**config.mk**
```make
export PLATFORM = ihp-sg13g2
export DESIGN_NAME = serializer
export DESIGN_NICKNAME = d
export VERILOG_FILES = /design/src/rtl/serializer.sv
export SDC_FILE = /design/constraint.sdc
export NUM_CORES = 1
export LEC_CHECK = 0
export BUFFER_PORTS_ARGS = -buffer_cell sg13g2_buf_2
export CAP_MARGIN = 25
export CORE_UTILIZATION = 48
export DETAILED_ROUTE_END_ITERATION = 16
export MAX_ROUTING_LAYER = Metal4
export PLACE_DENSITY = 0.81
export SETUP_SLACK_MARGIN = 0.15
export SYNTH_ARGS = -nofsm -noshare
export SYNTH_HDL_FRONTEND = slang
export SYNTH_SLANG_ARGS = --single-unit
```
**constraint.sdc**
```tcl
create_clock -name clk_i -period 0.8 [get_ports clk_i]
set_input_delay 0.16 -clock clk_i [delete_from_list [all_inputs] [get_ports clk_i]]
set_output_delay 0.16 -clock clk_i [all_outputs]
set_load 0.05 [all_outputs]
```
**src/rtl/serializer.sv**
```systemverilog
// 16-bit parallel-to-serial converter, MSB first, with a programmable bit
// count. A word is captured from idle, shifted out one bit per clock, and the
// block then returns to idle for at least one cycle before the next word.
//
// Request handshake: data_val_i qualifies data_i/data_mod_i on any rising
// edge. A request is taken only on an edge where busy_o=0 and the length is
// legal (data_mod_i=0 means 16, 3..15 literal, 1 and 2 are dropped). busy_o
// is the inverse of "ready". Requests seen while busy_o=1 are discarded and
// are not queued, so the requester must hold or re-present them.
module serializer (
  input  logic        clk_i,
  input  logic        arstn_i,
  input  logic [15:0] data_i,
  input  logic [3:0]  data_mod_i,
  input  logic        data_val_i,
  output logic        ser_data_o,
  output logic        ser_data_val_o,
  output logic        busy_o,
  output logic        dbg_state_o
);

  localparam logic [0:0] ST_IDLE  = 1'b0;
  localparam logic [0:0] ST_SHIFT = 1'b1;

  logic [0:0]  state_q;
  logic [15:0] shift_q;   // remaining bits, next bit to send in [15]
  logic [4:0]  cnt_q;     // bits still to send after the one on ser_data_o
  logic        len_ok;
  logic [4:0]  first_cnt;

  // Decode the requested length: legal lengths and the count left after bit 0.
  always_comb begin
    len_ok    = (data_mod_i != 4'd1) && (data_mod_i != 4'd2);
    first_cnt = (data_mod_i == 4'd0) ? 5'd15 : ({1'b0, data_mod_i} - 5'd1);
  end

  // Two-state FSM driving all outputs from registers.
  always_ff @(posedge clk_i or negedge arstn_i) begin
    if (!arstn_i) begin
      state_q        <= ST_IDLE;
      shift_q        <= 16'h0000;
      cnt_q          <= 5'd0;
      ser_data_o     <= 1'b0;
      ser_data_val_o <= 1'b0;
      busy_o         <= 1'b0;
    end else begin
      case (state_q)
        ST_IDLE: begin
          if (data_val_i && len_ok) begin
            // Bit 15 goes out right away; the rest wait in the shifter.
            state_q        <= ST_SHIFT;
            shift_q        <= {data_i[14:0], 1'b0};
            cnt_q          <= first_cnt;
            ser_data_o     <= data_i[15];
            ser_data_val_o <= 1'b1;
            busy_o         <= 1'b1;
          end else begin
            ser_data_o     <= 1'b0;
            ser_data_val_o <= 1'b0;
            busy_o         <= 1'b0;
          end
        end
        default: begin
          if (cnt_q == 5'd0) begin
            // Last bit has been on the line for one cycle; go quiet.
            state_q        <= ST_IDLE;
            shift_q        <= 16'h0000;
            ser_data_o     <= 1'b0;
            ser_data_val_o <= 1'b0;
            busy_o         <= 1'b0;
          end else begin
            shift_q        <= {shift_q[14:0], 1'b0};
            cnt_q          <= cnt_q - 5'd1;
            ser_data_o     <= shift_q[15];
            ser_data_val_o <= 1'b1;
            busy_o         <= 1'b1;
          end
        end
      endcase
    end
  end

  // Expose the FSM state for observation.
  always_comb begin
    dbg_state_o = state_q[0];
  end

endmodule

```
---- Yosys cells after proc, flatten, opt, wreduce, memory -nomap -nowiden ----
Index checks and enable logic that the tools add are counted.
cells by class
  equality and inequality tests ........... 3
  magnitude comparators ................... 0
  multiply operators ...................... 0
  shift operators ......................... 0
  divide/modulo/power cells ............... 0
  $add $sub $neg .......................... 2
  bitwise logic cells ..................... 0
  muxes and demuxes ....................... 13
  reductions and logical operators ........ 6
operator list
  cell                                                                count
  16-bit two-way mux                                                  3
  5-bit two-way mux                                                   4
  1-bit two-way mux                                                   6
  5-bit zero test                                                     1
  4-bit by 1-bit subtractor with 5-bit output, second input constant  1
  5-bit by 1-bit subtractor with 5-bit output, second input constant  1
  4-bit zero test                                                     1
  4-bit by 1-bit != test with 1-bit output, second input constant     1
  4-bit by 2-bit != test with 1-bit output, second input constant     1
  1-bit logical AND                                                   2
  2-bit != test, second input constant                                1
  2-bit AND reduction                                                 1
  2-bit nonzero test                                                  1
word-level totals
  RAM bits ................................ 0
  bits in latches ......................... 0
  memories kept ........................... 0
  logic and storage cells ................. 28
  memory bits (read-only) ................. 0
  input bits .............................. 23
  flip-flop bits (word level) ............. 23

---- Depth between registers and ports, before layout ----
Gate-level depths: netlist of the first run.
  depth after elaboration ................. 5
  gate-level depth with buffers ........... 7

---- Worst setup path after synthesis of the first run ----
OpenSTA, ideal clock, no wires.
  kind .................................... register -> register
  from .................................... reg state_q, in the netlist dbg_state_o
  to ...................................... reg cnt_q[2]
  cell stages (with the launch flop) ...... 8
  arrival time ............................ 0.946 ns
  clock period less this slack ............ 1.065 ns
  library setup time ...................... 0.119 ns
  path buffers ............................ 3
  setup slack ............................. -0.265 ns
  cell sequence ........................... dfrbpq_1 -> buf_8 -> inv_2 -> a22oi_1 -> buf_2 -> buf_8 -> a21oi_1 -> a21o_1
on the way
  longest elaborated chain between the ends .. 2
  elaborated cells on any way between the ends .. 4
RTL lines
  element                                                        line  text
  start, declared                                                25    logic [0:0] state_q;
  start signal, assigned                                         40    state_q <= ST_IDLE;
  start signal, assigned                                         51    state_q <= ST_SHIFT;
  start signal, assigned                                         66    state_q <= ST_IDLE;
  2-bit != test (no line) or 2-bit nonzero test (tied branches)  -
  2-bit AND reduction (no line)                                  -
  end signal, assigned                                           53    cnt_q <= first_cnt;
  end signal, assigned                                           73    cnt_q <= cnt_q - 5'd1;
  end, declared                                                  27    logic [4:0] cnt_q;
Parallel ways exist; a longest one is shown, timed or not.
A chain may end at the register's enable or synchronous reset.

==> results of run 1 <==
synth_stat cells (all sizes together), types with 2 or more instances:
cell type,count
nand2b,2
nor2,19
dfrbpq,22
a21oi,18
xnor2,2
o21ai,6
buf,9
nor2b,2
a221oi,2
inv,8
a22oi,15
nor3,6
nand2,4
through the flow:
stage	utilization, %	area [um^2]	power (mW)	std cells
after floorplan	-	2060	3.57	121
after global routing	72.7	2830	5.28	183
after global placement	63.8	2480	4.03	168
final	72.7	2830	5.03	183
after CTS	68.8	2680	4.76	180
after detailed placement	63.8	2480	4.13	168
worst max-delay path, cell delays in order, from the launching register on:
cell and delay, ns:
dfrbpq_2 0.22, buf_4 0.12, buf_4 0.11, buf_8 0.09
worst max-delay path by stage:
stage / startpoint / endpoint / slack (ns) / cells after the start
6_report: dbg_state_o / ser_data_val_o / -0.1 / 3
5_1_grt: cnt_q[1] / shift_q[12] / -0.17 / 5
4_1_cts: dbg_state_o / ser_data_val_o / -0.09 / 3
3_5_place_dp: data_mod_i[1] / shift_q[11] / -0.16 / 7
3_3_place_gp: data_mod_i[1] / shift_q[11] / -0.1 / 7
2_1_floorplan: dbg_state_o / cnt_q[2] / -0.12 / 7
power by group:
group | switching (mW) | internal [mW]
sequential | 0.204 | 2.21
clock | 0.229 | 0.146
combinational | 1.09 | 1.15
cell type report:
class / instances / area, um^2
sequential: 22 / 1080
inverter: 8 / 56.2
multi-input combinational: 82 / 851
fill: 178 / 1060
clock inverter: 2 / 10.9
timing repair buffer: 63 / 777
clock buffer: 6 / 52.6
sequential cells by signal, summed over array words and instances, names as in the netlist:
| name | flops |
|---|---|
| cnt_q | 5 |
| ser_data_o | 1 |
| shift_q | 15 |
| dbg_state_o | 1 |
what timing repair did:
item / 4_1_cts / 5_1_grt
endpoints found under the setup margin: 26 / 26
endpoints found under the hold margin: 0 / 0
setup buffers: 4 / 3
gates resized for setup: 17 / 16
pin swaps: 1 / 4
logic make-up after synthesis:
kind of cell              synth area share [%]
AOI/OAI and AO/OA                         21.3
xor gates and xnor gates                  2.15
DFF                                       53.1
and+or+nand+nor                           14.4
muxes                                    0.894
buffers and inverters                     8.13
per-layer routing:
| layer | vias up | GRT usage, % |
|---|---|---|
| Metal1 | 561 | - |
| Metal2 | 485 | 17.0 |
| Metal3 | 39 | 8.63 |
| Metal4 | 0 | 0.0996 |
| Metal5 | - | - |
==> flow_summary.toml, run 1 <==
[power]
ir_worst_vdd_v = 0.0154
power.density_nw_per_um2 = 1780
leakage_nw = 89.9

[timing]
fmax_mhz = 1110
rsz0062_at_grt = "yes"
fin_skew_ns = 0.00841
finalHoldViolCount = 0
slew_violations = 0
tightest_slew_ns = 0.200
period_share_pct = 112
hold_ws_ns = 0.127
drv_fanout = 0
fin_tns_setup_ns = -1.77
period_needed_ns = 0.899
setup_violations = 24
worst_slack_ns = -0.0987
slew_headroom_pct = 92.0

[placement]
portBuffers = 26
place.gp.congestion = 0.597
post-place-ws_ns = -0.156
dp_hpwl_mm = 3.31

[global_routing]
overflow = 0
grt_usage_pct = 8.59
grt_pass1_vias = 1067
grt_max_degree = 9
antenna_found_initial = 0
grt_pass1_wl_mm = 6.60

[synthesis]
yosysTopAreaCellShare_pct = 53.1
synth_area_leader_cell = "dfrbpq_1"
syn_nets = 144
yosys-top-cells-area = "dfrbpq_1 (53%), a22oi_1 (8.0%), a21oi_1 (7.2%)"
yosysSeqAreaShare_pct = 53.1
ys_warn_count = 1
avgSynthCellArea_um2 = 16.8
post_synth_num_cell_types = 24
synth-main-ff-cell = "dfrbpq_1"
syn_inst = 121
netlist_area_um2 = 2030
synth-seq-cells = 22

[hold_path]
hold_end = "shift_q[14]"
hold_path.class = "primary input to register"
worstHoldPathCells = 3
min_from = "data_i[13]"

[routing]
viasPerCell = 5.93
wl_metal2_mm = 2.36
firstDrtPassIters = 4
metal3_length_mm = 1.79
routed_wl_mm = 4.42
highest_layer = "Metal4"
drtAntennaViolNets = 0
drcViolationCount = 0
routedWlPerCell_um = 24.2
drt-initial-drc-count = 123
route.metal4.wl_um = 274
vias = 1085

[clock_tree]
numClockSinks = 22
cts_tree = "done"
clkTransAtPathRegs_ns = 0.07
numCtsBuffers = 5
root_buffer = "buf_2"
max-clock-path-buffers = 2
cts_hold_buf = 0
htree_levels = 2
clkLatencyLatePin_ns = 0.20

[outcome]
violations = "negative setup slack"
status = "complete, but fails checks"

[critical_path]
cp-end-kind = "output pin"
critPathMaxFanout = 7
reg2reg_depth = 7
r2r_start = "dbg_state_o"
required_ns = 0.64
cp-start-kind = "register"
worst_ep_arrival_time_ns = 0.74
ff2ff_setup_slack_ns = -0.09
r2r_end = "shift_q[5]"
worstSetupPathType = "register to output pin"

[die]
die_h_um = 100
chipWidth_um = 100
die_area_um2 = 10000
start_util_pct = 52.2
fp.coreArea_um2 = 3890
ios = 27
nWellTaps = 0
rows = 16

[finish]
diodes = 0
final_common_cell = "buf_2"
fin_nets = 205
drive_above_1_share_pct = 36.6
synthToLayoutAreaGrowth_pct = 39.2
final_cell_mix = "buf_2 (33), dfrbpq_1 (21), buf_1 (20), a22oi_1 (15), nor2_1 (14)"

[run]
cap_violations = 0
Power figures use the tool's default switching activity.
==> run 2: changes to the inputs <==
--- a/config.mk
+++ b/config.mk
@@ -7,10 +7,11 @@
 export LEC_CHECK = 0
 export BUFFER_PORTS_ARGS = -buffer_cell sg13g2_buf_2
 export CAP_MARGIN = 25
-export CORE_UTILIZATION = 48
+export CORE_AREA = 18 18 81 84
 export DETAILED_ROUTE_END_ITERATION = 16
+export DIE_AREA = 0 0 99 102
 export MAX_ROUTING_LAYER = Metal4
-export PLACE_DENSITY = 0.81
+export PLACE_DENSITY = 0.83
 export SETUP_SLACK_MARGIN = 0.15
 export SYNTH_ARGS = -nofsm -noshare
 export SYNTH_HDL_FRONTEND = slang
==> constraint.sdc (replaced) <==
create_clock -name clk_i -period 0.85 [get_ports clk_i]
set_input_delay 0.17 -clock clk_i [delete_from_list [all_inputs] [get_ports clk_i]]
set_output_delay 0.17 -clock clk_i [all_outputs]
set_load 0.05 [all_outputs]
==> run 2 against run 1 <==
  * Critical path depth grew 2
  * Worst hold slack worse by 0.013 ns
  * The flow still finishes with violations (negative setup slack)
  * Largest cell class unchanged
  * Combinational power increased by 7%
  * Sequential cell count unchanged
  * Via count decreased by 1.3%
  * Clock-buffer cell count fell by 1
  * Register-to-register slack about the same
  * Sequential power decreased by 4%
==> flow_summary.toml, run 2 (synthesis gave the netlist of run 1 again) <==
[outcome]
status = "complete, but fails checks"
violations = "negative setup slack"

[global_routing]
overflow = 0
grt_max_degree = 9
antenna_found_initial = 0
grt_pass1_wl_mm = 6.70
grt_usage_pct = 8.65
grt_pass1_vias = 1082

[timing]
period_share_pct = 111
setup_violations = 21
fin_skew_ns = 0.00327
worst_slack_ns = -0.0940
rsz0062_at_grt = "yes"
finalHoldViolCount = 0
fmax_mhz = 1060
period_needed_ns = 0.944
drv_fanout = 0
slew_violations = 0
slew_headroom_pct = 91.6
tightest_slew_ns = 0.210

[finish]
final_cell_mix = "buf_2 (32), dfrbpq_1 (19), buf_1 (16), a22oi_1 (15), a21oi_2 (14)"
reg_top3 = "shift_q x15, cnt_q x5"
synthToLayoutAreaGrowth_pct = 48.4
fin_cells = 181
nFillCells = 167
largest-register = "shift_q"
fin_nets = 204
fin_area_um2 = 3010
largest_reg_flops = 15
drive_above_1_share_pct = 47.5
diodes = 0
seqCellArea_um2 = 1080
final_common_cell = "buf_2"
multiInputGateArea_um2 = 918

[routing]
drcViolationCount = 0
viasPerCell = 5.92
vias = 1071
firstDrtPassIters = 4
drt-initial-drc-count = 45
drtAntennaViolNets = 0
routedWlPerCell_um = 25.8
routed_wl_mm = 4.66

[die]
start_util_pct = 50.6
chipWidth_um = 99
nWellTaps = 0
fp.coreArea_um2 = 4010
die_area_um2 = 10100
rows = 17
die_h_um = 102
ios = 27

[critical_path]
required_ns = 0.92
cp-end-kind = "register"
worst_ep_arrival_time_ns = 1.02
critPathLaunch = "dbg_state_o"
worstSetupPathType = "register to register"
r2r_start = "dbg_state_o"
cp-start-kind = "register"
critPathMaxFanout = 6

[clock_tree]
numCtsBuffers = 5
clkTransAtPathRegs_ns = 0.07
root_buffer = "buf_2"
clkLatencyLatePin_ns = 0.21
numClockSinks = 22
cts_tree = "done"
max-clock-path-buffers = 2
htree_levels = 2
cts_hold_buf = 0

[power]
power.density_nw_per_um2 = 1690
share_clk_of_total_power_pct = 7.1
ir_worst_vdd_v = 0.00714
leakage_nw = 91.9
p_switching_mw = 1.58
swShare_pct = 31.1
p_comb_share_pct = 47.2
intPower_mw = 3.51
power_frac_seq_pct = 45.7

[hold_path]
hold_path.class = "primary input to register"
min_from = "data_i[0]"

[placement]
portBuffers = 26
placed_area_um2 = 2450
dp.cells = 166
place.gp.congestion = 0.587
dp_hpwl_mm = 3.13

[run]
cap_violations = 0
run 2: cell count changes in the layout (fill, tap and decap cells not counted), moves of 2 or more:
cell / change
a21oi_1: -7
a21oi_2: +7
buf_1: -4
buf_16: +3
buf_4: -2
buf_8: +2
dfrbpq_1: -2
dfrbpq_2: +2
nor2_1: -8
nor2_2: +8
run 2: layout make-up:
cell class / instances / share of cell area, %
Sequential cell: 22 / 35.9
Clock inverter: 2 / 0.361
Multi-Input combinational cell: 82 / 30.5
Inverter: 8 / 1.87
Clock buffer: 5 / 1.51
Timing Repair Buffer: 62 / 29.9
run 2: critical path, stage by stage (launching register included):
cell and delay [ns]:
dfrbpq_2 0.26, inv_8 0.04, a22oi_1 0.18, buf_8 0.15, nor2_1 0.05, nor3_1 0.12
run 2: power groups by stage:
stage               combinational, mW  sequential [mW]  clock (mW)
finish                           2.40             2.32       0.363
global route                     2.56             2.36       0.405
CTS                              1.95             2.28       0.360
detailed placement               1.54             2.29           0
global placement                 1.46             2.27           0
floorplan                        1.04             2.32           0
run 2: final timing paths:
check | to | slack, ns | cells past startpoint
max in group asynchronous | shift_q[1] | 0.43 | 2
hold reg to reg | cnt_q[4] | 0.29 | 2
setup / recovery | shift_q[14] | -0.09 | 5
setup reg to reg | shift_q[14] | -0.09 | 5
min in group asynchronous | shift_q[4] | 0.22 | 1
hold / removal | shift_q[1] | 0.11 | 3
run 2: what timing repair did:
| item | 4_1_cts | 5_1_grt |
|---|---|---|
| hold endpoints to repair | 0 | 0 |
| setup buffers | 4 | 4 |
| resized for setup | 30 | 33 |
| pin swaps | 5 | 2 |
| setup endpoints to repair | 26 | 26 |
run 2: metrics by stage:
| step | utilization, % | TNS, ns | hold WS [ns] | setup slack [ns] | total power [mW] |
|---|---|---|---|---|---|
| after CTS | 68.6 | -0.313 | 0.119 | -0.0411 | 4.59 |
| after global placement | 61.2 | -0.984 | 0.256 | -0.0854 | 3.73 |
| final | 75.2 | -1.23 | 0.114 | -0.0940 | 5.09 |
| after floorplan | - | -0.862 | 0.246 | -0.0714 | 3.36 |
| after detailed placement | 61.2 | -1.60 | 0.271 | -0.131 | 3.83 |
| after global routing | 75.2 | -2.61 | 0.114 | -0.172 | 5.32 |
run 2: per-layer routing:
metal	routed length (um)	GRT usage [%]	up-vias
Metal1	-	-	561
Metal2	2630	15.8	496
Metal3	1960	9.85	14
Metal4	76	0	0
Metal5	0	-	-
==> run 3: changes to the inputs <==
==> constraint.sdc (replaced) <==
create_clock -name clk_i -period 0.85 [get_ports clk_i]
set_input_delay 0.17 -clock clk_i [delete_from_list [all_inputs] [get_ports clk_i]]
set_output_delay 0.17 -clock clk_i [all_outputs]
set_load 0.01 [all_outputs]
==> run 3 against run 2 <==
  * The flow still finishes with violations (negative setup slack)
  * Via count grew 1.5%
  * Sequential share of layout area increased by 3.3 points
  * Total power fell by 11%
  * Core utilization decreased by 6.4 points
  * Critical path depth rose by 2
  * Clock-buffer cell count did not move
  * Fmax grew 7.5%
  * Worst hold slack improved by 0.040 ns
  * Die area did not move
  * Clock skew grew 0.0020 ns
  * Clock power shrank 4%
  * First-iteration DRC count grew 58%
  * Critical endpoint is now shift_q[15]
  * Largest cell class unchanged
==> flow_summary.toml, run 3 (synthesis gave the netlist of run 1 again) <==
[finish]
final_common_cell = "buf_2"
synthToLayoutAreaGrowth_pct = 35.7
largest-register = "shift_q"
final_cell_mix = "buf_2 (39), dfrbpq_1 (20), buf_1 (16), a22oi_1 (15), nor2_2 (13)"
final_util_pct = 68.7
reg_top3 = "shift_q x15, cnt_q x5"
seqCellArea_um2 = 1080
diodes = 0
fin_nets = 202
multiInputGateArea_um2 = 911
largest_reg_flops = 15
drive_above_1_share_pct = 45.3
fin_area_um2 = 2760
nFillCells = 179

[clock_tree]
cts_tree = "done"
htree_levels = 2
numCtsBuffers = 5
numClockSinks = 22
clkTransAtPathRegs_ns = 0.07
clkLatencyLatePin_ns = 0.20
root_buffer = "buf_2"
max-clock-path-buffers = 2

[outcome]
status = "complete, but fails checks"
violations = "negative setup slack"

[die]
fp.coreArea_um2 = 4010
chipWidth_um = 99
die_h_um = 102
nWellTaps = 0
rows = 17
die_area_um2 = 10100
start_util_pct = 50.6
ios = 27

[routing]
drtAntennaViolNets = 0
drcViolationCount = 0
viasPerCell = 6.07
firstDrtPassIters = 4
routed_wl_mm = 4.31
vias = 1087
drt-initial-drc-count = 71
routedWlPerCell_um = 24.1

[global_routing]
grt_max_degree = 9
grt_usage_pct = 8.58
grt_pass1_vias = 1148
antenna_found_initial = 0
overflow = 0
grt_pass1_wl_mm = 6.89

[timing]
period_share_pct = 103
slew_violations = 0
finalHoldViolCount = 0
fin_skew_ns = 0.00523
setup_violations = 18
drv_fanout = 0
slew_headroom_pct = 92.6
worst_slack_ns = -0.0283
period_needed_ns = 0.878
fmax_mhz = 1140
rsz0062_at_grt = "yes"
tightest_slew_ns = 0.185

[critical_path]
required_ns = 0.94
cp_num_buf_inv = 3
worst_ep_arrival_time_ns = 0.96
cp-start-kind = "register"
path_delay_family = "buffers and inverters"
path_cells = "buf_8 -> nor3_2 -> a22oi_1 -> buf_2 -> buf_2 -> nor2_2 -> a21oi_2"
critPathMaxFanout = 5
cp-end-kind = "register"
worstSetupPathType = "register to register"
crit_top_cell = "buf_2"
slowest_delay_ns = 0.20
slowest_stage = "dfrbpq_2"

[placement]
placed_area_um2 = 2430
dp_hpwl_mm = 3.15
portBuffers = 26
place.gp.congestion = 0.585

[hold_path]
hold_path.class = "primary input to register"

[power]
power.density_nw_per_um2 = 1640
leakage_nw = 103
ir_worst_vdd_v = 0.0124
power_mw = 4.51

[run]
cap_violations = 0
run 3: changes by cell type in the layout (fill, tap and decap cells not counted), sizes merged:
cell | previous run | this run
buf | 67 | 65
run 3: power breakdown:
part,internal (mW),total [mW],switching (mW)
clock network,0.125,0.348,0.223
logic,0.961,1.89,0.925
registers,2.09,2.28,0.192
total,3.17,4.51,1.34
run 3: stage by stage:
step | TNS (ns) | setup WS, ns | std cells | hold WS, ns
floorplan | -0.136 | -0.0151 | 121 | 0.246
global placement | -1.20 | -0.0818 | 164 | 0.257
detailed placement | -1.91 | -0.139 | 164 | 0.269
CTS | -0.241 | -0.0235 | 175 | 0.143
global route | -1.45 | -0.0826 | 179 | 0.133
finish | -0.282 | -0.0283 | 179 | 0.154
run 3: timing repair:
item                                    4_1_cts  5_1_grt
endpoints found under the setup margin       25       25
gates resized for setup                      19       17
pin swaps                                     1        5
endpoints found under the hold margin         0        0
setup buffers                                 4        4
hold buffers                                  0        0
run 3: metal layers:
layer	vias to the layer above	global-route usage, %	routed length, um
Metal5	-	-	0
Metal4	0	0.470	171
Metal3	32	9.03	1740
Metal2	502	16.1	2390
Metal1	553	-	-
run 3: worst reg2reg max path: stages, from the launching register on:
cell,delay (ns)
dfrbpq_2,0.20
buf_8,0.08
nor3_2,0.07
a22oi_1,0.09
buf_2,0.13
buf_2,0.10
nor2_2,0.06
a21oi_2,0.03
run 3: worst paths after layout:
check,end,slack [ns],from,cells after the start
setup / recovery,shift_q[15],-0.03,dbg_state_o,7
hold / removal,shift_q[14],0.15,data_i[13],3
setup reg to reg,shift_q[15],-0.03,dbg_state_o,7
hold reg to reg,cnt_q[4],0.30,cnt_q[4],2
max in group asynchronous,cnt_q[2],0.43,arstn_i,2
min in group asynchronous,shift_q[8],0.21,arstn_i,1
run 3: layout make-up:
class	instances	area share (%)
Clock buffer	5	1.65
Clock inverter	2	0.395
Multi-Input combinational cell	82	33.0
Inverter	8	2.04
Sequential cell	22	39.2
Timing Repair Buffer	60	23.6
